This run uses the ASAP7 PDK with modified .lib files. The gates' delay, capacitance and power values were changed, so the results differ from those of the original ASAP7. The other PDK files (.lef, .gds, wire RC) are unchanged.

--- src/rtl/attack_schedule_responder.sv ---
`default_nettype none
// ============================================================================
// Module   : attack_schedule_responder
// Purpose  : Answers a runtime attack-time request. It fetches the attack
//            word from a synchronous ROM, computes the saturated absolute
//            spawn time and pulses update_attack_time. It then waits for the
//            runtime to acknowledge the response on sync_attack_time.
// Revision : 1.0 - initial release
// ============================================================================
module attack_schedule_responder #(
  parameter int MAXIMUM_TIMES         = 30,
  parameter int MAXIMUM_ATTACK_OBJECT = 20,
  parameter int ROM_ADDR_WIDTH        = 10,
  parameter int ROM_DEPTH             = 1024
) (
  input  logic                             clk,
  input  logic                             reset,
  input  logic [MAXIMUM_TIMES-1:0]         current_time,
  input  logic [MAXIMUM_ATTACK_OBJECT-1:0] attack_i,
  input  logic                             sync_attack_time,
  output logic [ROM_ADDR_WIDTH-1:0]        rom_addr,
  input  logic [31:0]                      rom_data,
  output logic [MAXIMUM_TIMES-1:0]         next_attack_time,
  output logic                             update_attack_time,
  output logic [3:0]                       attack_type,
  output logic [9:0]                       attack_pos_x,
  output logic [9:0]                       attack_pos_y,
  output logic                             busy
);

  // State encoding
  localparam logic [2:0] c_IDLE     = 3'd0;
  localparam logic [2:0] c_FETCH    = 3'd1;
  localparam logic [2:0] c_LATCH    = 3'd2;
  localparam logic [2:0] c_RESPOND  = 3'd3;
  localparam logic [2:0] c_WAIT_ACK = 3'd4;

  // The index is compared one bit wider so that ROM_DEPTH == 2^width still fits.
  localparam logic [MAXIMUM_ATTACK_OBJECT:0] c_ROM_DEPTH =
    (MAXIMUM_ATTACK_OBJECT+1)'(ROM_DEPTH);
  localparam logic [MAXIMUM_TIMES-1:0] c_TIME_MAX = '1;

  logic [2:0]                       r_state;
  logic [2:0]                       w_state_next;
  logic [MAXIMUM_ATTACK_OBJECT-1:0] r_attack_idx;
  logic [MAXIMUM_ATTACK_OBJECT-1:0] w_attack_idx;
  logic [ROM_ADDR_WIDTH-1:0]        r_rom_addr;
  logic [ROM_ADDR_WIDTH-1:0]        w_rom_addr;
  logic [MAXIMUM_TIMES-1:0]         r_next_time;
  logic [MAXIMUM_TIMES-1:0]         w_next_time;
  logic                             r_update;
  logic                             w_update;
  logic [3:0]                       r_type;
  logic [3:0]                       w_type;
  logic [9:0]                       r_pos_x;
  logic [9:0]                       r_pos_y;
  logic [9:0]                       w_pos_x;
  logic [9:0]                       w_pos_y;
  logic                             r_busy;
  logic                             w_busy;

  // The sum carries one extra bit, so an overflow shows up as the carry-out.
  logic [MAXIMUM_TIMES:0]           w_sum;
  logic                             w_out_of_range;

  assign w_sum = {1'b0, current_time}
               + {{(MAXIMUM_TIMES-7){1'b0}}, rom_data[31:24]};
  assign w_out_of_range = ({1'b0, r_attack_idx} >= c_ROM_DEPTH);

  // Register state and all outputs; reset drops any transaction in flight
  always_ff @(posedge clk) begin
    if (reset) begin
      r_state      <= c_IDLE;
      r_attack_idx <= '0;
      r_rom_addr   <= '0;
      r_next_time  <= '0;
      r_update     <= 1'b0;
      r_type       <= '0;
      r_pos_x      <= '0;
      r_pos_y      <= '0;
      r_busy       <= 1'b0;
    end else begin
      r_state      <= w_state_next;
      r_attack_idx <= w_attack_idx;
      r_rom_addr   <= w_rom_addr;
      r_next_time  <= w_next_time;
      r_update     <= w_update;
      r_type       <= w_type;
      r_pos_x      <= w_pos_x;
      r_pos_y      <= w_pos_y;
      r_busy       <= w_busy;
    end
  end

  // Next-state logic; sync is only looked at in IDLE and WAIT_ACK
  always_comb begin
    w_state_next = r_state;
    case (r_state)
      c_IDLE:     if (!sync_attack_time) w_state_next = c_FETCH;
      c_FETCH:    w_state_next = c_LATCH;
      c_LATCH:    w_state_next = c_RESPOND;
      c_RESPOND:  w_state_next = c_WAIT_ACK;
      c_WAIT_ACK: if (sync_attack_time) w_state_next = c_IDLE;
      default:    w_state_next = c_IDLE;
    endcase
  end

  // Next values of the registered outputs, based on the current state
  always_comb begin
    w_attack_idx = r_attack_idx;
    w_rom_addr   = r_rom_addr;
    w_next_time  = r_next_time;
    w_type       = r_type;
    w_pos_x      = r_pos_x;
    w_pos_y      = r_pos_y;
    w_update     = 1'b0;
    w_busy       = (w_state_next != c_IDLE);
    case (r_state)
      c_IDLE: begin
        if (!sync_attack_time) begin
          w_attack_idx = attack_i;
          w_rom_addr   = attack_i[ROM_ADDR_WIDTH-1:0];
        end
      end
      c_LATCH: begin
        // The ROM word addressed from IDLE is valid in this cycle
        if (w_out_of_range) begin
          w_next_time = c_TIME_MAX;
          w_type      = '0;
          w_pos_x     = '0;
          w_pos_y     = '0;
        end else begin
          w_next_time = w_sum[MAXIMUM_TIMES] ? c_TIME_MAX
                                             : w_sum[MAXIMUM_TIMES-1:0];
          w_type      = rom_data[3:0];
          w_pos_x     = rom_data[23:14];
          w_pos_y     = rom_data[13:4];
        end
        // The pulse is registered here so that it appears during RESPOND
        w_update = 1'b1;
      end
      default: ;
    endcase
  end

  assign rom_addr           = r_rom_addr;
  assign next_attack_time   = r_next_time;
  assign update_attack_time = r_update;
  assign attack_type        = r_type;
  assign attack_pos_x       = r_pos_x;
  assign attack_pos_y       = r_pos_y;
  assign busy               = r_busy;

endmodule
`default_nettype wire
--- config.mk ---
export PLATFORM = asap7
export DESIGN_NAME = attack_schedule_responder
export DESIGN_NICKNAME = d
export VERILOG_FILES = /design/src/rtl/attack_schedule_responder.sv
export SDC_FILE = /design/constraint.sdc
export NUM_CORES = 1
export LEC_CHECK = 0
export ABC_AREA = 1
export BUFFER_PORTS_ARGS = -buffer_cell BUFx2_ASAP7_75t_R
export CAP_MARGIN = 10
export CORE_UTILIZATION = 60
export CORNER = TC
export CTS_BUF_LIST = BUFx2_ASAP7_75t_R BUFx4_ASAP7_75t_R BUFx8_ASAP7_75t_R
export DETAILED_ROUTE_END_ITERATION = 16
export GPL_TIMING_DRIVEN = 0
export PLACE_DENSITY = 0.86
export SLEW_MARGIN = 10
export SYNTH_ARGS = -nofsm -noshare
export SYNTH_HDL_FRONTEND = slang
export SYNTH_SLANG_ARGS = --single-unit
export TC_NLDM_LIB_FILES = /design/modified/asap7sc7p5t_AO_RVT_TT_nldm_211120.lib /design/modified/asap7sc7p5t_INVBUF_RVT_TT_nldm_220122.lib /design/modified/asap7sc7p5t_OA_RVT_TT_nldm_211120.lib /design/modified/asap7sc7p5t_SIMPLE_RVT_TT_nldm_211120.lib /design/modified/asap7sc7p5t_SEQ_RVT_TT_nldm_220123.lib
--- constraint.sdc ---
# times in ps, capacitances in fF
create_clock -name clk -period 340 [get_ports clk]
set_clock_uncertainty 15 [all_clocks]
set_input_delay 17 -clock clk [delete_from_list [all_inputs] [get_ports clk]]
set_output_delay 17 -clock clk [all_outputs]
set_load 2 [all_outputs]
--- asap7_excerpts/config.mk ---
# From asap7/config.mk (excerpt)
# The design's config.mk overrides what is set with ?=.
export DONT_USE_CELLS          = *x1p*_ASAP7* *xp*_ASAP7*
export DONT_USE_CELLS          += SDF* ICG*
export MIN_ROUTING_LAYER       ?= M2
export MIN_CLK_ROUTING_LAYER   ?= M4
export MAX_ROUTING_LAYER       ?= M7
--- asap7_excerpts/tech.lef ---
# From asap7/lef/asap7_tech_1x_201209.lef (excerpt)
LAYER M1
  TYPE ROUTING ;
  DIRECTION VERTICAL ;
  PITCH 0.036 ;
  WIDTH 0.018 ;
END M1
LAYER M2
  TYPE ROUTING ;
  DIRECTION HORIZONTAL ;
  WIDTH 0.018 ;
  PITCH 0.045 0.036 ;
END M2
LAYER M3
  TYPE ROUTING ;
  DIRECTION VERTICAL ;
  PITCH 0.036 ;
  WIDTH 0.018 ;
END M3
LAYER M4
  TYPE ROUTING ;
  DIRECTION HORIZONTAL ;
  PITCH 0.048 ;
  WIDTH 0.024 ;
END M4
LAYER M5
  TYPE ROUTING ;
  DIRECTION VERTICAL ;
  PITCH 0.048 ;
  WIDTH 0.024 ;
END M5
LAYER M6
  TYPE ROUTING ;
  DIRECTION HORIZONTAL ;
  PITCH 0.064 ;
  WIDTH 0.032 ;
END M6
LAYER M7
  TYPE ROUTING ;
  DIRECTION VERTICAL ;
  PITCH 0.064 ;
  WIDTH 0.032 ;
  TYPE ROUTING ;
  DIRECTION VERTICAL ;
END M7
# From asap7/lef/asap7sc7p5t_28_R_1x_220121a.lef (excerpt)
SITE asap7sc7p5t
  CLASS CORE ;
  SIZE 0.054 BY 0.270 ;
END asap7sc7p5t
--- asap7_excerpts/setRC.tcl ---
# From asap7/setRC.tcl (excerpt)
# Resistance in kohm and capacitance in fF, per um of wire. Final timing uses extracted values instead.
set_layer_rc -layer M2 -resistance 4.62311E-02 -capacitance 1.84542E-01
set_layer_rc -layer M3 -resistance 3.63251E-02 -capacitance 1.53955E-01
set_layer_rc -layer M4 -resistance 2.03083E-02 -capacitance 1.89434E-01
set_layer_rc -layer M5 -resistance 1.93005E-02 -capacitance 1.71593E-01
set_layer_rc -layer M6 -resistance 1.18619E-02 -capacitance 1.76146E-01
set_layer_rc -layer M7 -resistance 1.25311E-02 -capacitance 1.47030E-01
set_wire_rc -signal -resistance 3.23151E-02 -capacitance 1.73323E-01
set_wire_rc -clock -resistance 5.13971E-02 -capacitance 1.44549E-01
--- asap7_excerpts/modified/cells.lib ---
/* modified .lib (not the original values) */
/* Excerpt of the modified library that the flow read. Cells: for some kinds of gate, the type with
   the most total area after synthesis of run 1. Some cells of the worst setup path after layout of
   run 1 are included. Delay tables are given for some arcs of that path, cut to the rows and
   columns near its slews and loads. Further tables are examples, with their first few index points
   only. All files have the units and conditions of the first. Other cells, attributes and tables
   are omitted. */
/* /design/modified/asap7sc7p5t_AO_RVT_TT_nldm_211120.lib (modified) */
library (asap7sc7p5t_AO_RVT_TT_nldm_211120) {
  delay_model : table_lookup;
  capacitive_load_unit (1,ff);
  leakage_power_unit : "1pW";
  time_unit : "1ps";
  voltage_unit : "1V";
  nom_voltage : 0.7;
  lu_table_template (delay_template_7x7_x1) {
    variable_1 : input_net_transition;
    variable_2 : total_output_net_capacitance;
  }
  power_lut_template (power_template_7x7_x1) {
    variable_1 : input_transition_time;
    variable_2 : total_output_net_capacitance;
  }
  cell (AO21x1_ASAP7_75t_R) {
    area : 0.08748;
    pin (Y) {
      direction : output;
      function : "(A1 * A2) + (B)";
      timing () {
        related_pin : "A1";
        timing_sense : positive_unate;
        timing_type : combinational;
        cell_rise (delay_template_7x7_x1) {
          index_1 ("10, 20, 40");
          index_2 ("0.72, 1.44");
          values ( \
            "10.768, 12.7489", \
            "12.0004, 13.9834", \
            "13.9246, 15.9415" \
          );
        }
      }
    }
    pin (A1) {
      direction : input;
      capacitance : 0.511543;
      rise_capacitance : 0.511543;
      fall_capacitance : 0.503681;
    }
    pin (A2) {
      direction : input;
      capacitance : 0.524418;
      rise_capacitance : 0.524418;
      fall_capacitance : 0.524041;
    }
    pin (B) {
      direction : input;
      capacitance : 0.525078;
      rise_capacitance : 0.519349;
      fall_capacitance : 0.525078;
    }
  }
  cell (AOI21x1_ASAP7_75t_R) {
    area : 0.11664;
    leakage_power () {
      value : 204.404;
    }
    pin (Y) {
      direction : output;
      function : "(!A1 * !B) + (!A2 * !B)";
      internal_power () {
        related_pin : "B";
        when : "(!A1 * !A2)";
        rise_power (power_template_7x7_x1) {
          index_1 ("5, 10, 20");
          index_2 ("0.36, 0.72, 1.44");
          values ( \
            "0.301852, 0.306549, 0.31228", \
            "0.295015, 0.300857, 0.306142", \
            "0.294704, 0.294631, 0.296465" \
          );
        }
      }
    }
    pin (A1) {
      direction : input;
      capacitance : 1.02352;
      rise_capacitance : 1.01092;
      fall_capacitance : 1.02352;
    }
    pin (A2) {
      direction : input;
      capacitance : 0.886226;
      rise_capacitance : 0.886226;
      fall_capacitance : 0.885468;
    }
    pin (B) {
      direction : input;
      capacitance : 1.04362;
      rise_capacitance : 1.04362;
      fall_capacitance : 1.04181;
    }
  }
}
/* /design/modified/asap7sc7p5t_INVBUF_RVT_TT_nldm_220122.lib (modified) */
library (asap7sc7p5t_INVBUF_RVT_TT_nldm_211120) {
  lu_table_template (delay_template_7x7_x1) {
    variable_1 : input_net_transition;
    variable_2 : total_output_net_capacitance;
  }
  cell (BUFx2_ASAP7_75t_R) {
    area : 0.0729;
    leakage_power () {
      value : 246.931;
    }
    pin (Y) {
      direction : output;
      function : "A";
      timing () {
        related_pin : "A";
        timing_sense : positive_unate;
        timing_type : combinational;
        cell_rise (delay_template_7x7_x1) {
          index_1 ("10, 20, 40");
          index_2 ("1.44, 2.88, 5.76, 11.52");
          values ( \
            "10.7948, 12.6673, 16.1771, 22.7364", \
            "12.6584, 14.5435, 17.975, 24.5327", \
            "15.7486, 17.6928, 21.1601, 27.7458" \
          );
        }
      }
    }
    pin (A) {
      direction : input;
      capacitance : 0.491537;
      rise_capacitance : 0.491537;
      fall_capacitance : 0.491492;
    }
  }
  cell (INVx1_ASAP7_75t_R) {
    area : 0.04374;
    leakage_power () {
      value : 63.4369;
    }
    pin (Y) {
      direction : output;
      function : "!A";
      timing () {
        related_pin : "A";
        timing_sense : negative_unate;
        timing_type : combinational;
        cell_rise (delay_template_7x7_x1) {
          index_1 ("5, 10, 20, 40");
          index_2 ("0.72, 1.44, 2.88, 5.76, 11.52");
          values ( \
            "4.28243, 6.10158, 9.65681, 16.7249, 30.8085", \
            "5.3936, 7.20186, 10.734, 17.8176, 31.8937", \
            "7.18778, 9.46653, 13.1221, 20.1237, 34.1259", \
            "9.72774, 12.8331, 17.5064, 24.7764, 38.7581" \
          );
        }
      }
    }
    pin (A) {
      direction : input;
      capacitance : 0.51454;
      rise_capacitance : 0.51454;
      fall_capacitance : 0.514307;
    }
  }
}
/* /design/modified/asap7sc7p5t_OA_RVT_TT_nldm_211120.lib (modified) */
library (asap7sc7p5t_OA_RVT_TT_nldm_211120) {
  lu_table_template (delay_template_7x7_x1) {
    variable_1 : input_net_transition;
    variable_2 : total_output_net_capacitance;
  }
  cell (OA211x2_ASAP7_75t_R) {
    area : 0.11664;
    leakage_power () {
      value : 202.811;
    }
    pin (Y) {
      direction : output;
      function : "(A1 * B * C) + (A2 * B * C)";
      timing () {
        related_pin : "A1";
        timing_sense : positive_unate;
        timing_type : combinational;
        cell_rise (delay_template_7x7_x1) {
          index_1 ("5, 10");
          index_2 ("1.44, 2.88, 5.76");
          values ( \
            "20.5789, 23.8539, 29.3219", \
            "21.6811, 24.9602, 30.4217" \
          );
        }
      }
    }
    pin (A1) {
      direction : input;
      capacitance : 0.390474;
      rise_capacitance : 0.386498;
      fall_capacitance : 0.390474;
    }
    pin (A2) {
      direction : input;
      capacitance : 0.413526;
      rise_capacitance : 0.413321;
      fall_capacitance : 0.413526;
    }
    pin (B) {
      direction : input;
      capacitance : 0.31505;
      rise_capacitance : 0.31505;
      fall_capacitance : 0.310039;
    }
    pin (C) {
      direction : input;
      capacitance : 0.323563;
      rise_capacitance : 0.323563;
      fall_capacitance : 0.316685;
    }
  }
}
/* /design/modified/asap7sc7p5t_SIMPLE_RVT_TT_nldm_211120.lib (modified) */
library (asap7sc7p5t_SIMPLE_RVT_TT_nldm_211120) {
  lu_table_template (delay_template_7x7_x1) {
    variable_1 : input_net_transition;
    variable_2 : total_output_net_capacitance;
  }
  power_lut_template (power_template_7x7_x1) {
    variable_1 : input_transition_time;
    variable_2 : total_output_net_capacitance;
  }
  cell (AND2x2_ASAP7_75t_R) {
    area : 0.08748;
    leakage_power () {
      value : 158.773;
    }
    pin (Y) {
      direction : output;
      function : "(A * B)";
      timing () {
        related_pin : "B";
        timing_sense : positive_unate;
        timing_type : combinational;
        cell_rise (delay_template_7x7_x1) {
          index_1 ("5, 10");
          index_2 ("1.44, 2.88");
          values ( \
            "18.418, 21.8497", \
            "19.9899, 23.415" \
          );
        }
      }
    }
    pin (A) {
      direction : input;
      capacitance : 0.347995;
      rise_capacitance : 0.347995;
      fall_capacitance : 0.338474;
    }
    pin (B) {
      direction : input;
      capacitance : 0.378952;
      rise_capacitance : 0.378738;
      fall_capacitance : 0.378952;
    }
  }
  cell (AND4x1_ASAP7_75t_R) {
    area : 0.10206;
    pin (Y) {
      direction : output;
      function : "(A * B * C * D)";
      timing () {
        related_pin : "B";
        timing_sense : positive_unate;
        timing_type : combinational;
        cell_rise (delay_template_7x7_x1) {
          index_1 ("5, 10, 20");
          index_2 ("0.72, 1.44");
          values ( \
            "26.5988, 30.5681", \
            "27.6112, 31.5584", \
            "29.6836, 33.6214" \
          );
        }
      }
    }
    pin (A) {
      direction : input;
      capacitance : 0.428126;
      rise_capacitance : 0.427293;
      fall_capacitance : 0.428126;
    }
    pin (B) {
      direction : input;
      capacitance : 0.397815;
      rise_capacitance : 0.397815;
      fall_capacitance : 0.389642;
    }
    pin (C) {
      direction : input;
      capacitance : 0.395499;
      rise_capacitance : 0.395499;
      fall_capacitance : 0.385985;
    }
    pin (D) {
      direction : input;
      capacitance : 0.408801;
      rise_capacitance : 0.408801;
      fall_capacitance : 0.399457;
    }
  }
  cell (FAx1_ASAP7_75t_R) {
    area : 0.20412;
    leakage_power () {
      value : 322.527;
    }
    pin (CON) {
      direction : output;
      function : "(!A * !B) + (!A * !CI) + (!B * !CI)";
      timing () {
        related_pin : "A";
        timing_sense : negative_unate;
        timing_type : combinational;
        cell_rise (delay_template_7x7_x1) {
          index_1 ("5, 10");
          index_2 ("0.72, 1.44, 2.88");
          values ( \
            "12.4348, 16.0824, 23.3379", \
            "13.4705, 17.153, 24.3996" \
          );
        }
      }
    }
    pin (SN) {
      direction : output;
      function : "(A * B * !CI) + (A * !B * CI) + (!A * B * CI) + (!A * !B * !CI)";
    }
    pin (A) {
      direction : input;
      capacitance : 1.75388;
      rise_capacitance : 1.75036;
      fall_capacitance : 1.75388;
    }
    pin (B) {
      direction : input;
      capacitance : 1.91684;
      rise_capacitance : 1.91603;
      fall_capacitance : 1.91684;
    }
    pin (CI) {
      direction : input;
      capacitance : 1.43468;
      rise_capacitance : 1.43261;
      fall_capacitance : 1.43468;
    }
  }
  cell (NAND2x1_ASAP7_75t_R) {
    area : 0.08748;
    leakage_power () {
      value : 180.646;
    }
    pin (Y) {
      direction : output;
      function : "(!A) + (!B)";
      internal_power () {
        related_pin : "B";
        rise_power (power_template_7x7_x1) {
          index_1 ("5, 10");
          index_2 ("0.72, 1.44, 2.88");
          values ( \
            "0.180322, 0.187495, 0.193305", \
            "0.173228, 0.178848, 0.185349" \
          );
        }
      }
    }
    pin (A) {
      direction : input;
      capacitance : 0.841656;
      rise_capacitance : 0.841656;
      fall_capacitance : 0.810875;
    }
    pin (B) {
      direction : input;
      capacitance : 0.841781;
      rise_capacitance : 0.840517;
      fall_capacitance : 0.841781;
    }
  }
  cell (NAND3x1_ASAP7_75t_R) {
    area : 0.16038;
    pin (Y) {
      direction : output;
      function : "(!A) + (!B) + (!C)";
      timing () {
        related_pin : "A";
        timing_sense : negative_unate;
        timing_type : combinational;
        cell_fall (delay_template_7x7_x1) {
          index_1 ("10, 20");
          index_2 ("0.72, 1.44, 2.88");
          values ( \
            "4.76626, 5.92603, 8.19666", \
            "5.90688, 7.44106, 9.96626" \
          );
        }
      }
    }
    pin (A) {
      direction : input;
      capacitance : 1.09954;
      rise_capacitance : 1.09862;
      fall_capacitance : 1.09954;
    }
    pin (B) {
      direction : input;
      capacitance : 1.07128;
      rise_capacitance : 1.07128;
      fall_capacitance : 1.02609;
    }
    pin (C) {
      direction : input;
      capacitance : 1.0268;
      rise_capacitance : 1.0268;
      fall_capacitance : 0.977347;
    }
  }
  cell (NOR2x1_ASAP7_75t_R) {
    area : 0.08748;
    leakage_power () {
      value : 154.278;
    }
    pin (Y) {
      direction : output;
      function : "(!A * !B)";
      timing () {
        related_pin : "A";
        timing_sense : negative_unate;
        timing_type : combinational;
        cell_rise (delay_template_7x7_x1) {
          index_1 ("5, 10, 20");
          index_2 ("0.72, 1.44");
          values ( \
            "6.7422, 8.78036", \
            "7.83449, 9.88874", \
            "9.56874, 11.8546" \
          );
        }
      }
    }
    pin (A) {
      direction : input;
      capacitance : 0.741006;
      rise_capacitance : 0.71317;
      fall_capacitance : 0.741006;
    }
    pin (B) {
      direction : input;
      capacitance : 0.752713;
      rise_capacitance : 0.752713;
      fall_capacitance : 0.750885;
    }
  }
  cell (OR2x2_ASAP7_75t_R) {
    area : 0.08748;
    leakage_power () {
      value : 321.398;
    }
    pin (Y) {
      direction : output;
      function : "(A) + (B)";
      timing () {
        related_pin : "A";
        timing_sense : positive_unate;
        timing_type : combinational;
        cell_rise (delay_template_7x7_x1) {
          index_1 ("5, 10, 20");
          index_2 ("1.44, 2.88");
          values ( \
            "16.6342, 19.6673", \
            "18.2203, 21.2677", \
            "21.2477, 24.2558" \
          );
        }
      }
    }
    pin (A) {
      direction : input;
      capacitance : 0.491515;
      rise_capacitance : 0.480594;
      fall_capacitance : 0.491515;
    }
    pin (B) {
      direction : input;
      capacitance : 0.505141;
      rise_capacitance : 0.505141;
      fall_capacitance : 0.503972;
    }
  }
  cell (XOR2x2_ASAP7_75t_R) {
    area : 0.16038;
    leakage_power () {
      value : 303.905;
    }
    pin (Y) {
      direction : output;
      function : "(A * !B) + (!A * B)";
      timing () {
        related_pin : "A";
        timing_sense : positive_unate;
        timing_type : combinational;
        when : "!B";
        cell_rise (delay_template_7x7_x1) {
          index_1 ("5, 10, 20");
          index_2 ("1.44, 2.88");
          values ( \
            "15.6782, 18.3371", \
            "16.4992, 19.1563", \
            "18.0216, 20.6663" \
          );
        }
      }
    }
    pin (A) {
      direction : input;
      capacitance : 0.663003;
      rise_capacitance : 0.604186;
      fall_capacitance : 0.663003;
    }
    pin (B) {
      direction : input;
      capacitance : 0.699862;
      rise_capacitance : 0.699862;
      fall_capacitance : 0.694323;
    }
  }
}
/* /design/modified/asap7sc7p5t_SEQ_RVT_TT_nldm_220123.lib (modified) */
library (asap7sc7p5t_SEQ_RVT_TT_nldm_220123) {
  lu_table_template (delay_template_7x7) {
    variable_1 : input_net_transition;
    variable_2 : total_output_net_capacitance;
  }
  power_lut_template (passive_power_template_7x1) {
    variable_1 : input_transition_time;
  }
  cell (DFFHQNx1_ASAP7_75t_R) {
    area : 0.2916;
    leakage_power () {
      value : 305.55;
    }
    pin (QN) {
      direction : output;
      function : "IQN";
      timing () {
        related_pin : "CLK";
        timing_sense : non_unate;
        timing_type : rising_edge;
        cell_rise (delay_template_7x7) {
          index_1 ("10, 20");
          index_2 ("0.72, 1.44, 2.88, 5.76");
          values ( \
            "26.2501, 28.8844, 33.171, 40.3561", \
            "28.0096, 30.6447, 34.9308, 42.1165" \
          );
        }
      }
    }
    pin (CLK) {
      direction : input;
      capacitance : 0.365547;
      rise_capacitance : 0.36534;
      fall_capacitance : 0.365547;
      internal_power () {
        when : "(!D * !QN)";
        fall_power (passive_power_template_7x1) {
          index_1 ("5, 10");
          values ( \
            "0.648436, 0.644558" \
          );
        }
      }
    }
    pin (D) {
      direction : input;
      capacitance : 0.430293;
      rise_capacitance : 0.430293;
      fall_capacitance : 0.427894;
    }
    ff (IQN,IQNN) {
      clocked_on : "CLK";
      next_state : "!D";
    }
  }
}
# results with the modified .lib
-- Word level (Yosys, flattened, before mapping)
Index checks and enable logic that the tools add are counted.
- input bits: 85
- output and inout bits: 66
- bits in registers: 89
- order comparisons: 1
- eq/ne operators: 4
- reductions and logical operators: 3
- muxes and demuxes: 9
- add/subtract/negate cells: 1
- bitwise gates (word level): 1
- operators with widths (operator ; number):
    30-bit 2-to-1 mux ; 2
    30-bit by 8-bit adder with 31-bit output ; 1
    20-bit by 11-bit >= comparator with 1-bit output (second input constant) ; 1
    10-bit 2-to-1 mux ; 2
    3-bit one-hot mux with 5 select lines ; 1
    3-bit by 2-bit equality test with 1-bit output (second input constant) ; 2
    3-bit 2-to-1 mux ; 2
    4-bit 2-to-1 mux ; 1
    3-bit by 1-bit equality test with 1-bit output (second input constant) ; 1
    3-bit equality test (second input constant) ; 1
    3-bit logical NOT ; 1
    3-bit nonzero test ; 1
    2-bit AND reduction ; 1
    1-bit 2-to-1 mux ; 1
    1-bit NOT ; 1

-- Longest topological paths before layout
Gate-level depths: netlist of run 1.
- word-level depth: 3
- depth in mapped cells: 12
- gate-level depth less buffers: 12

-- Worst setup path after synthesis of run 1
Ideal clock, no wire load.
- path kind: reg2reg
- from: register r_attack_idx[15]
- to: register r_pos_x[5] (netlist: attack_pos_x[5])
- setup time: 8.1 ps
- stages on the path, launching flop included: 10
- data arrival time: 143.3 ps
- buffers on the path: 2
- data required time: 316.9 ps
- setup slack: 173.6 ps
- path through: DFFHQNx1 -> NAND2x1 -> INVx1 -> AND4x1 -> BUFx2 -> NAND3x1 -> INVx1 -> BUFx2 -> AO21x1 -> AND2x2
- longest elaborated chain between the ends: 2
- ends and longest elaborated chain (what ; RTL line ; source):
    from (decl) ; 45 ; logic [MAXIMUM_ATTACK_OBJECT-1:0] r_attack_idx;
    from (signal assigned) ; 84 ; r_attack_idx <= w_attack_idx;
    20-bit by 11-bit >= comparator with 1-bit output ; 68 ; assign w_out_of_range = ({1'b0, r_attack_idx} >= c_ROM_DEPTH);
    10-bit 2-to-1 mux ; 127 ; if (w_out_of_range) begin
    to (signal assigned) ; 89 ; r_pos_x <= w_pos_x;
    to (decl) ; 55 ; logic [9:0] r_pos_x;
No other way between the ends.
A chain may end at the register's enable or synchronous reset.

-- Worst setup path after layout of run 1
- from: register r_attack_idx[15]
- to: register r_type[2] (netlist: attack_type[2])
- longest elaborated chain between the ends: 2
- ends and longest elaborated chain (what ; RTL line ; source):
    20-bit by 11-bit >= comparator with 1-bit output ; 68 ;
    4-bit 2-to-1 mux ; 127 ;
    to (signal assigned) ; 88 ; r_type <= w_type;
    to (decl) ; 53 ; logic [3:0] r_type;
No other way between the ends.

-- Cells and area after synthesis of run 1, for the excerpt's cell types
- cells by type (cell type ; number ; area (um2)):
    DFFHQNx1 ; 79 ; 23.036
    AOI21x1 ; 60 ; 6.998
    NAND2x1 ; 70 ; 6.124
    INVx1 ; 119 ; 5.205
    NOR2x1 ; 56 ; 4.899
    AO21x1 ; 49 ; 4.287
    BUFx2 ; 53 ; 3.864
    XOR2x2 ; 17 ; 2.726
    OA211x2 ; 21 ; 2.449
    AND2x2 ; 23 ; 2.012
    NAND3x1 ; 12 ; 1.925
    AND4x1 ; 3 ; 0.306
    FAx1 ; 1 ; 0.204
    OR2x2 ; 1 ; 0.087
    other types (11) ; 60 ; 7.086
    all cells ; 624 ; 71.209

-- Cell delays on the worst setup path of the routed design of run 1
With extracted wires. A load is pins plus wire; the timer also models wire resistance, so a delay can differ from the table's value at that load.
- path kind: reg2reg
- launch clock arrival: 32.8 ps
- arc by arc (cell type ; timing arc ; edges ; wire delay to the input (ps) ; input transition (ps) ; output load (fF) ; arc delay (ps)):
    DFFHQNx1 ; CLK to QN ; rise to rise ; 0.0 ; 12.1 ; 2.83 ; 33.3
    NAND2x1 ; A to Y ; rise to fall ; 0.3 ; 20.1 ; 0.59 ; 5.7
    INVx1 ; A to Y ; fall to rise ; 0.0 ; 5.7 ; 0.49 ; 3.8
    AND4x1 ; B to Y ; rise to rise ; 0.1 ; 4.3 ; 0.51 ; 25.3
    BUFx2 ; A to Y ; rise to rise ; 0.0 ; 11.9 ; 5.12 ; 15.4
    NAND3x1 ; A to Y ; rise to fall ; 0.7 ; 15.9 ; 2.27 ; 8.1
    INVx1 ; A to Y ; fall to rise ; 0.1 ; 13.7 ; 5.50 ; 17.4
    BUFx2 ; A to Y ; rise to rise ; 0.6 ; 33.5 ; 6.65 ; 20.7
    AO21x1 ; A1 to Y ; rise to rise ; 1.0 ; 20.0 ; 0.51 ; 11.4
    AND2x2 ; B to Y ; rise to rise ; 0.0 ; 5.5 ; 0.61 ; 16.6
- data arrival time: 193.5 ps
- data required time: 350.9 ps
- setup slack: 157.5 ps

# results with the modified .lib
==> results.md, run 1 <==
* Max-Cap Viols at 0
* Congestion Overflow GR at 0
* Synth Cell Area at 71.2 sq um
* CP endpoint kind: register
* Slew Viols, Final at 0
* Worst slew margin relative to its limit at 83.0%
* Status: finished clean
* Synth area leaders: DFFHQNx1 (32%), AOI21x1 (9.8%), NAND2x1 (8.6%), INVx1 (7.3%), NOR2x1 (6.9%)
* Final min period at 183 ps
* Fmax at 5.48 GHz
* CTS H-tree depth at 3
* RSZ-0062 raised after global routing: no
* WS Path Type: register to register
* Clock Latency Late Sink at 33 ps
* CTS Buffer Depth at 2
* DP Worst Slack at 155 ps
* Placer congestion estimate at 0.540
* Clock Power Share at 17.4%
* TNS Setup at 0 ps
* Most frequent cells in the layout: BUFx2 (269), INVx1 (119), DFFHQNx1 (79)
* Register area share after synthesis at 32.4%
* Yosys warnings at 1
* Synth area leader: DFFHQNx1
* DRT iter0 DRCs at 26
* Final worst slack at 157 ps
* Switching power at 0.211 mW
* Core area at 117 sq um
* Critical Path Fanout Max at 10
* Post-route ant nets at 0
* Fillers at 599
* Setup crit start kind: register
* CTS tree: built
* Starting density of the core at 60.7%
* Drt wl/cell at 1.58 um
* Int Power at 0.566 mW
* Die W at 12.9 um
* Post-synthesis cell count at 624
* Reg power frac at 49.3%
* Port Buffers at 150
* Unique masters post-synth at 25
* Top cell type's share of synthesized area at 32.4%
* GR Util All Layers at 11.1%
* Endpoints failing setup at 0
* VDD IR max at 5450 uV
* Switching Share at 27.1%
* Slew @ Worst Pin at 54.3 ps
* Via density at 6.08
* Via count at 5683
* Setup repair bufs after CTS at 0
* Ant. Diodes at 0
* Commonest non-fill, non-tap cell in the layout: BUFx2
* DP Wirelength at 1180 um
* Fin area at 90.5 sq um
* Synth Register Bits at 79
* WP data arrival at 193 ps
* Largest net degree at the start of global routing at 13
* Leakage power at 123 nW
* DRC at 0
* Routed wire length at 1480 um
* Layout area overhead at 27.1%
* Vias in the first global route at 5472
* Min-Delay Path Class: input pin to register
* CP required at 351 ps
* Worst-path clk slew at 12 ps
* Share of cells above drive strength 1 at 44.3%
* Comb power frac at 33.2%
* Syn Area/Cell at 0.114 sq um
* # clock sinks at 79
* Fin. Hold Viols at 0
* Synthesized Nets at 710
* Pre-Repair DR Iteration Count at 3
* Cell area power density at 8590 nW/um^2
* Placed instance area at 84.5 sq um
* Period utilization at 53.7%
* TritonCTS Buffers at 9
* Die area at 166 sq um
* Worst hold margin at 1.24 ps
* Global-route wire length before repair at 2410 um
* Cell row count at 40
* Root Driver: BUFx4
* # IOs at 151
* Fin nets at 936
* Die span in y at 12.9 um
## layer usage
| layer | global-route usage [%] | wire length, um | vias up |
|---|---|---|---|
| M1 | - | - | 2362 |
| M2 | 22.9 | 500 | 2894 |
| M3 | 23.4 | 746 | 340 |
| M4 | 3.42 | 163 | 87 |
| M5 | 4.05 | 70 | 0 |
| M6 | 0 | 0 | 0 |
| M7 | 0 | 0 | - |
## Yosys cell counts
library cell / number
MAJx2: 1
XOR2x2: 17
AND2x2: 23
NOR2x2: 2
NAND2x1: 70
INVx3: 1
INVx1: 119
FAx1: 1
NAND3x1: 12
OR2x2: 1
OAI21x1: 8
NOR3x1: 3
XNOR2x2: 10
DFFHQNx1: 79
NAND2x2: 2
BUFx2: 53
OA21x2: 15
BUFx6f: 2
AO21x1: 49
AOI22x1: 1
AOI21x1: 60
AND3x1: 15
NOR2x1: 56
OA211x2: 21
AND4x1: 3
## through the flow
step / std cells / utilization, % / total power, mW
2_1_floorplan: 624 / - / 0.566
3_3_place_gp: 854 / 72.1 / 0.632
3_5_place_dp: 854 / 72.1 / 0.636
4_1_cts: 933 / 77.2 / 0.779
5_1_grt: 934 / 77.2 / 0.802
6_report: 934 / 77.2 / 0.777
## what timing repair did
action / 4_1_cts / 5_1_grt
hold buffers: 64 / 1
endpoints found under the hold margin: 47 / 1
gates resized for setup: 0 / 0
## state kept, by name, indices dropped and copies added (netlist names)
signal and flops:
attack_pos_y 10, next_attack_time 30, attack_type 4, r_state 3, attack_pos_x 10, busy 1, r_attack_idx 20, update_attack_time 1
## area by class of cell
cell class	count	area [sq um]	share of cell area (%)
Buffer	55	4.16	4.59
Multi-Input combinational cell	370	38.7	42.8
Clock inverter	5	0.306	0.338
Sequential cell	79	23.0	25.5
Timing Repair Buffer	215	15.7	17.3
Clock buffer	10	0.991	1.10
Inverter	120	5.28	5.83
Tap cell	80	2.33	2.58
## path summary, 6_finish.rpt
path,from,to,slack [ps],cells past startpoint
setup / recovery,r_attack_idx[15],attack_type[2],157,9
setup reg to reg,r_attack_idx[15],attack_type[2],157,9
hold / removal,current_time[1],next_attack_time[1],1,5
hold reg to reg,next_attack_time[17],next_attack_time[17],19,2
## power by group through the flow
stage | combinational (mW) | clock (mW) | sequential [mW]
6_report | 0.259 | 0.136 | 0.383
3_3_place_gp | 0.242 | 0 | 0.391
3_5_place_dp | 0.244 | 0 | 0.391
4_1_cts | 0.259 | 0.137 | 0.383
5_1_grt | 0.272 | 0.145 | 0.385
2_1_floorplan | 0.178 | 0 | 0.389
## worst max-delay path, cell delays in order (launching register included)
cell and delay, ps:
DFFHQNx1 33, NAND2x1 6, INVx1 4, AND4x1 25, BUFx2 15, NAND3x1 8, INVx1 17, BUFx2 21
AO21x1 11, AND2x2 17
## logic make-up (layout without fill, tap and decap cells)
group                    Yosys count  after routing  share of synthesized area [%]
AND/OR/NAND/NOR                  187            187                           24.9
buffers and inverters            175            405                           13.2
AO/OA/AOI/OAI                    154            154                           23.0
flip-flops                        79             79                           32.4
XOR/XNOR                          27             27                           6.08
adder cells (fa/ha/maj)            2              2                          0.471
(Power assumes the default switching activity.)
==> run 2, diff against run 1 <==
Settings changed: ABC_AREA 1 to 0, CORE_UTILIZATION 60 to 54, PLACE_DENSITY 0.86 to 0.8.
Clock period 340 ps to 180 ps, I/O delays scaled along.
# results with the modified .lib
==> run 2 against run 1 <==
Net effect: non-clock buffer count increased by 59; combinational power increased by 120%; utilization about the same; largest power group unchanged; highest routed layer unchanged.
==> results.md, run 2 <==
* Ys async rst share at 0% (unchanged)
* Most frequent cells after synthesis: DFFHQNx1 (79), INVx1 (74), OA21x2 (62) (was INVx1 (119), DFFHQNx1 (79), NAND2x1 (70))
* Commonest non-fill, non-tap cell in the layout: BUFx2 (unchanged)
* Via count at 5293 (was 5683)
* Syn Area/Cell at 0.129 sq um (was 0.114 sq um)
* TritonCTS Buffers at 9 (unchanged)
* CTS Buffer Depth at 2 (unchanged)
* Worst hold margin at 2.40 ps (was 1.24 ps)
* # IOs at 151 (unchanged)
* Setup crit end: next_attack_time[22] (was attack_type[2])
* Post-route ant nets at 0 (unchanged)
* DRT iter0 DRCs at 82 (was 26)
* CP required at 190 ps (was 351 ps)
* Slew @ Worst Pin at 37.0 ps (was 54.3 ps)
* Cell row count at 39 (was 40)
* VDD IR max at 9940 uV (was 5450 uV)
* Synthesized Nets at 561 (was 710)
* Most common cell in the netlist: DFFHQNx1 (was INVx1)
* Simple-gate share of the synthesized area at 16.4% (was 24.9%)
* Main synth FF type: DFFHQNx1 (unchanged)
* GR Util All Layers at 10.9% (was 11.1%)
* Setup crit start kind: input pin (was register)
* Placer congestion estimate at 0.574 (was 0.540)
* Fin nets at 847 (was 936)
* CP top delay family: simple AND/OR/NAND/NOR gates (was buffers and inverters)
* Port Buffers at 150 (unchanged)
* Period utilization at 99.2%
* CTS tree: built (unchanged)
* Post-synthesis cell count at 475 (was 624)
* Vias in the first global route at 5160 (was 5472)
* Main combinational cell family by area after synthesis: compound AO/OA/AOI/OAI gates (was simple AND/OR/NAND/NOR gates)
* WS Path Type: input pin to register (was register to register)
* Crit-path cells: BUFx2 -> INVx2 -> FAx1 -> MAJx2 -> MAJx2 -> AO211x2 -> AND3x4 -> AND4x1 -> XOR2x1 -> BUFx2 -> OA21x2 (was NAND2x1 -> INVx1 -> AND4x1 -> BUFx2 -> NAND3x1 -> INVx1 -> BUFx2 -> AO21x1 -> AND2x2)
* Ant. Diodes at 0 (unchanged)
* Compound-gate portion of the synthesized area at 22.7% (was 23.0%)
* Worst slew margin relative to its limit at 88.4% (was 83.0%)
* Slew Viols, Final at 0 (unchanged)
* Core area at 111 sq um (was 117 sq um)
* CTS H-tree depth at 3 (unchanged)
* Synth area leader: DFFHQNx1 (unchanged)
* Worst-path clk slew at 20 ps (was 12 ps)
* Adder-cell share of the synthesized area at 1.62% (was 0.471%)
* Max reg flops at 30 (unchanged)
* TNS Setup at 0 ps (unchanged)
* CP endpoint kind: register (unchanged)
* Synth Register Bits at 79 (unchanged)
* Top cell type's share of synthesized area at 37.6% (was 32.4%)
* Fin area at 86.0 sq um (was 90.5 sq um)
* XOR/XNOR Fraction of Synth Area at 9.60% (was 6.08%)
* Endpoints failing setup at 0 (unchanged)
* Clock Latency Late Sink at 33 ps (about the same)
* Worst r2r dst: next_attack_time[25] (was attack_type[2])
* Max-Cap Viols at 0 (unchanged)
* Yosys warnings at 1 (unchanged)
* Crit path depth at 11 (was 9)
* Largest net degree at the start of global routing at 14 (was 13)
* Critical path's largest stage delay at 30 ps (was 33 ps)
* DP Wirelength at 1010 um (was 1180 um)
* Congestion Overflow GR at 0 (unchanged)
* Die span in y at 12.6 um (was 12.9 um)
* Min-Delay Path Class: input pin to register (unchanged)
* Die area at 160 sq um (was 166 sq um)
* Share of cells above drive strength 1 at 67.5% (was 44.3%)
* WP data arrival at 188 ps (was 193 ps)
* Critical R2R Launch: r_attack_idx[11] (was r_attack_idx[15])
* Cell area power density at 18100 nW/um^2 (was 8590 nW/um^2)
* Critical Path Fanout Max at 4 (was 10)
* Pre-Repair DR Iteration Count at 4 (was 3)
* Final min period at 178 ps
* R2R depth at 6 (was 9)
* Synth Cell Area at 61.2 sq um (was 71.2 sq um)
* Status: finished clean (unchanged)
* Register area share after synthesis at 37.6% (was 32.4%)
* R2R Setup Slk at 3 ps (was 157 ps)
* Most frequent cells in the layout: BUFx2 (322), DFFHQNx1 (79), INVx1 (72) (was BUFx2 (269), INVx1 (119), DFFHQNx1 (79))
* Fmax at 5.60 GHz
* Unique masters post-synth at 29 (was 25)
* Layout area overhead at 40.5% (was 27.1%)
* Drt wl/cell at 1.69 um (was 1.58 um)
* # clock sinks at 79 (unchanged)
* Starting density of the core at 54.9% (was 60.7%)
* Leakage power at 121 nW (was 123 nW)
* Root Driver: BUFx2 (was BUFx4)
* Die W at 12.6 um (was 12.9 um)
* CP max-delay cell: AND4x1 (was DFFHQNx1)
* Crit path buffers/inverters at 3 (was 4)
* Routed wire length at 1430 um (was 1480 um)
* DRC at 0 (unchanged)
* Placed instance area at 75.2 sq um (was 84.5 sq um)
* Global-route wire length before repair at 2320 um (was 2410 um)
* Via density at 6.27 (was 6.08)
* CP startpoint: rom_data[25] (was r_attack_idx[15])
* Synth area leaders: DFFHQNx1 (38%), OA21x2 (10%), XOR2x2 (6.0%), BUFx2 (6.0%), AO22x1 (5.4%) (was DFFHQNx1 (32%), AOI21x1 (9.8%), NAND2x1 (8.6%), INVx1 (7.3%), NOR2x1 (6.9%))
* Fin. Hold Viols at 0 (unchanged)
run 2: final cells by class:
cell class / count / area, sq um
Clock inverter: 5 / 0.379
Fill cell: 532 / 25.4
Clock buffer: 11 / 1.01
Multi-Input combinational cell: 268 / 31.6
Buffer: 54 / 4.17
Sequential cell: 79 / 23.0
Inverter: 74 / 3.30
Timing Repair Buffer: 275 / 20.2
Tap cell: 78 / 2.27
run 2: timing repair:
item,4_1_cts,5_1_grt
setup buffers,3,9
gates resized for setup,1,0
pin swaps,0,2
hold endpoints to repair,72,6
hold buffers,107,6
endpoints found under the setup margin,43,34
run 2: worst reg2reg max path: stages, from the launching register on:
cell	delay [ps]
DFFHQNx1	33
AND4x1	31
AND5x2	40
INVx1	6
AO21x2	18
BUFx6f	12
OA21x2	19
run 2: cell families after synthesis:
logic type | count (synthesis)
DFF | 79
xor gates and xnor gates | 36
adders and majority gates | 7
buffers and inverters | 128
AOI/OAI and AO/OA | 124
and+or+nand+nor | 101
run 2: how the worst min path moves through the flow:
stage                     slack [ps]         start  depth (start not counted)                  end
after floorplan                   -9         reset                          1           r_state[0]
after detailed placement           2         reset                          2           r_state[0]
after CTS                        0.1  rom_data[25]                          5  next_attack_time[1]
after global placement             2         reset                          2           r_state[0]
after global routing             0.2   attack_i[0]                          4      r_attack_idx[0]
final                              2   attack_i[0]                          4      r_attack_idx[0]
run 2: power breakdown:
| part | switching (mW) | leakage [nW] | internal (mW) | total (mW) |
|---|---|---|---|---|
| sequential | 0.0256 | 23.4 | 0.713 | 0.739 |
| clock | 0.154 | 2.48 | 0.107 | 0.261 |
| combinational | 0.215 | 95.1 | 0.343 | 0.557 |
run 2: metrics by stage:
stage               power [mW]  setup slack [ps]  std cells  utilization [%]
floorplan                 1.11             -2.16        475                -
global placement          1.25             -22.6        703             67.5
finish                    1.56              1.51        844             77.2
global route              1.60            -0.142        844             77.2
detailed placement        1.25             -22.7        703             67.5
CTS                       1.54              1.83        829             76.1
run 2: per-layer routing:
layer / vias up / track usage (%) / wire length (um)
M6: 0 / 0 / 0
M5: 0 / 4.71 / 83
M2: 2718 / 23.6 / 532
M7: - / 0 / 0
M3: 351 / 21.9 / 685
M1: 2124 / - / -
M4: 100 / 3.03 / 127
==> run 3, diff against run 2 <==
Settings changed: CORE_ASPECT_RATIO from default to 0.75, CORE_UTILIZATION 54 to 45, HOLD_SLACK_MARGIN from default to 5.0, PLACE_DENSITY 0.8 to 0.68.
# results with the modified .lib
==> run 3 against run 2 <==
Net effect: the flow now finishes with violations (setup timing); critical path depth is the same; count of clock-buffer cells in the layout up 2; sequential power rose by 0.9%; critical path type unchanged; largest cell class unchanged; largest power group unchanged; highest routed layer unchanged.
==> results.md, run 3 (same netlist as run 2, synthesis figures left out) <==
* Status: complete, but fails checks (was finished clean)
* Failing checks: setup timing
* Pre-Repair DR Iteration Count at 3 (was 4)
* Period utilization at 100% (was 99.2%)
* WS Path Type: input pin to register (unchanged)
* CP endpoint kind: register (unchanged)
* Endpoints failing setup at 1 (was 0)
* Crit path depth at 11 (unchanged)
* FF/Latch Area at 23.0 sq um (unchanged)
* GR Util All Layers at 9.49% (was 10.9%)
* RSZ-0062 raised after global routing: yes
* Share of cells above drive strength 1 at 69.6% (was 67.5%)
* CP required at 191 ps (was 190 ps)
* Critical R2R Launch: r_attack_idx[15] (was r_attack_idx[11])
* Drt wl/cell at 1.66 um (was 1.69 um)
* CTS tree: built (unchanged)
* Worst hold margin at 6.12 ps (was 2.40 ps)
* Slew Viols, Final at 0 (unchanged)
* Hold depth at 4 (unchanged)
* Placer congestion estimate at 0.534 (was 0.574)
* # clock sinks at 79 (unchanged)
* M2 wire length at 596 um (was 532 um)
* TritonCTS Buffers at 9 (unchanged)
* DP Wirelength at 1020 um (was 1010 um)
* Worst slew margin relative to its limit at 87.9% (was 88.4%)
* Crit path buffers/inverters at 2 (was 3)
* Worst-path clk slew at 12 ps (was 20 ps)
* Die area at 187 sq um (was 160 sq um)
* Cell row count at 37 (was 39)
* Vias in the first global route at 5241 (was 5160)
* Commonest non-fill, non-tap cell in the layout: BUFx2 (unchanged)
* Critical path's largest stage delay at 30 ps (about the same)
* Fmax at 5.55 GHz (was 5.60 GHz)
* DRT iter0 DRCs at 93 (was 82)
* Most frequent cells in the layout: BUFx2 (363), DFFHQNx1 (79), INVx1 (72) (was BUFx2 (322), DFFHQNx1 (79), INVx1 (72))
* Min-Delay Path Class: input pin to register (unchanged)
* Fin. Hold Viols at 0 (unchanged)
* DRC at 0 (unchanged)
* Max reg flops at 30 (unchanged)
* CP top delay family: simple AND/OR/NAND/NOR gates (unchanged)
* Via density at 6.08 (was 6.27)
* CP startpoint: current_time[0] (was rom_data[25])
* VDD IR max at 5980 uV (was 9940 uV)
* CP max-delay cell: AND4x1 (unchanged)
* R2R depth at 6 (unchanged)
* Combined area of the multi-input logic cells at 31.8 sq um (was 31.6 sq um)
* Cell area power density at 18200 nW/um^2 (was 18100 nW/um^2)
* Cell Count Post-Placement at 699 (was 703)
* Clock Latency Late Sink at 34 ps (was 33 ps)
* Critical Path Fanout Max at 4 (unchanged)
* Leakage power at 129 nW (was 121 nW)
* Final min period at 180 ps (was 178 ps)
* Worst Hold Launch: current_time[7] (was attack_i[0])
* # IOs at 151 (unchanged)
* DR WL M3 at 681 um (was 685 um)
* Post-route ant nets at 0 (unchanged)
* Largest net degree at the start of global routing at 13 (was 14)
* Wire length on M4 at 121 um (was 127 um)
* Core area at 134 sq um (was 111 sq um)
* Port Buffers at 150 (unchanged)
* Layout area overhead at 46.7% (was 40.5%)
* Global-route wire length before repair at 2340 um (was 2320 um)
* Die span in y at 12.1 um (was 12.6 um)
* Via count at 5395 (was 5293)
* Max-Cap Viols at 0 (unchanged)
* Final worst slack at -0.157 ps (was 1.51 ps)
* Root Driver: BUFx4 (was BUFx2)
* Congestion Overflow GR at 0 (unchanged)
* Fin nets at 894 (was 847)
* Total chip power at 1.63 mW (was 1.56 mW)
* CTS H-tree depth at 3 (unchanged)
* WP data arrival at 191 ps (was 188 ps)
* Ant. Diodes at 0 (unchanged)
* Slew @ Worst Pin at 38.7 ps (was 37.0 ps)
* Die W at 15.5 um (was 12.6 um)
* Setup crit start kind: input pin (unchanged)
* Crit-path cells: BUFx2 -> NAND2x2 -> FAx1 -> MAJx2 -> MAJx2 -> AO211x2 -> AND3x4 -> AND4x1 -> XOR2x1 -> BUFx2 -> OA21x2 (was BUFx2 -> INVx2 -> FAx1 -> MAJx2 -> MAJx2 -> AO211x2 -> AND3x4 -> AND4x1 -> XOR2x1 -> BUFx2 -> OA21x2)
* Starting density of the core at 45.8% (was 54.9%)
* Fillers at 678 (was 532)
* CTS Buffer Depth at 2 (unchanged)
* Routed wire length at 1480 um (was 1430 um)
* Layout Cells excl Fill at 887 (was 844)
==> run 3: changes by cell type in the layout (fill, tap and decap cells not counted) <==
cell and change:
AND5x1 -1, AND5x2 +1, AO22x1 -1, AO22x2 +1
BUFx2 +41, BUFx3 -2, BUFx4 +9, BUFx6f +1
INVx4 -2
==> run 3: final timing paths <==
| kind | to | slack, ps |
|---|---|---|
| worst max-delay path | next_attack_time[22] | -0.2 |
| worst min-delay path | next_attack_time[7] | 6 |
| worst max register to register | attack_pos_y[6] | 3 |
| worst min register to register | r_state[1] | 33 |
==> run 3: layout make-up <==
| class | instances | area share, % |
|---|---|---|
| multi-input cells | 268 | 35.4 |
| well taps | 74 | 2.40 |
| flip-flops and latches | 79 | 25.7 |
| clock buffers | 13 | 1.57 |
| inverters | 74 | 3.67 |
| plain buffers | 54 | 4.71 |
| repair buffers | 322 | 26.3 |
| clock inverters | 3 | 0.227 |
==> run 3: per-stage QoR <==
stage / instance area [sq um] / setup WS [ps] / TNS, ps / utilization (%)
after floorplan: 62.0 / -2.16 / -2.16 / -
after global placement: 75.1 / -23.4 / -606 / 56.2
after detailed placement: 75.1 / -24.7 / -672 / 56.2
after CTS: 87.6 / 1.75 / 0 / 65.5
after global routing: 89.8 / -0.628 / -1.92 / 67.1
final: 89.8 / -0.157 / -0.157 / 67.1
==> run 3: worst reg2reg max path: stages, from the launching register on <==
cell	delay [ps]
DFFHQNx1	31
AND4x1	31
AND5x2	41
BUFx3	13
AO22x1	15
BUFx2	10
AND2x2	16
==> run 3: layer usage <==
layer	vias up	share of wire, %	global-route usage (%)
M4	94	8.2	4.00
M3	302	46	18.2
M6	0	0	0
M5	0	5.1	3.67
M1	2216	-	-
M7	-	0	0
M2	2783	40	20.8
==> run 3: timing repair <==
item,in CTS,in global routing
hold buffers,144,17
setup endpoints to repair,42,31
gates resized for setup,1,3
setup buffers,3,8
pin swaps,0,3
endpoints found under the hold margin,75,17
==> run 3: report_power, final <==
| group | internal (mW) | total [mW] | leakage, nW | switching [mW] |
|---|---|---|---|---|
| clock | 0.161 | 0.311 | 3.31 | 0.150 |
| combinational | 0.360 | 0.577 | 102 | 0.217 |
| sequential | 0.720 | 0.746 | 23.4 | 0.0260 |
| total | 1.24 | 1.63 | 129 | 0.393 |
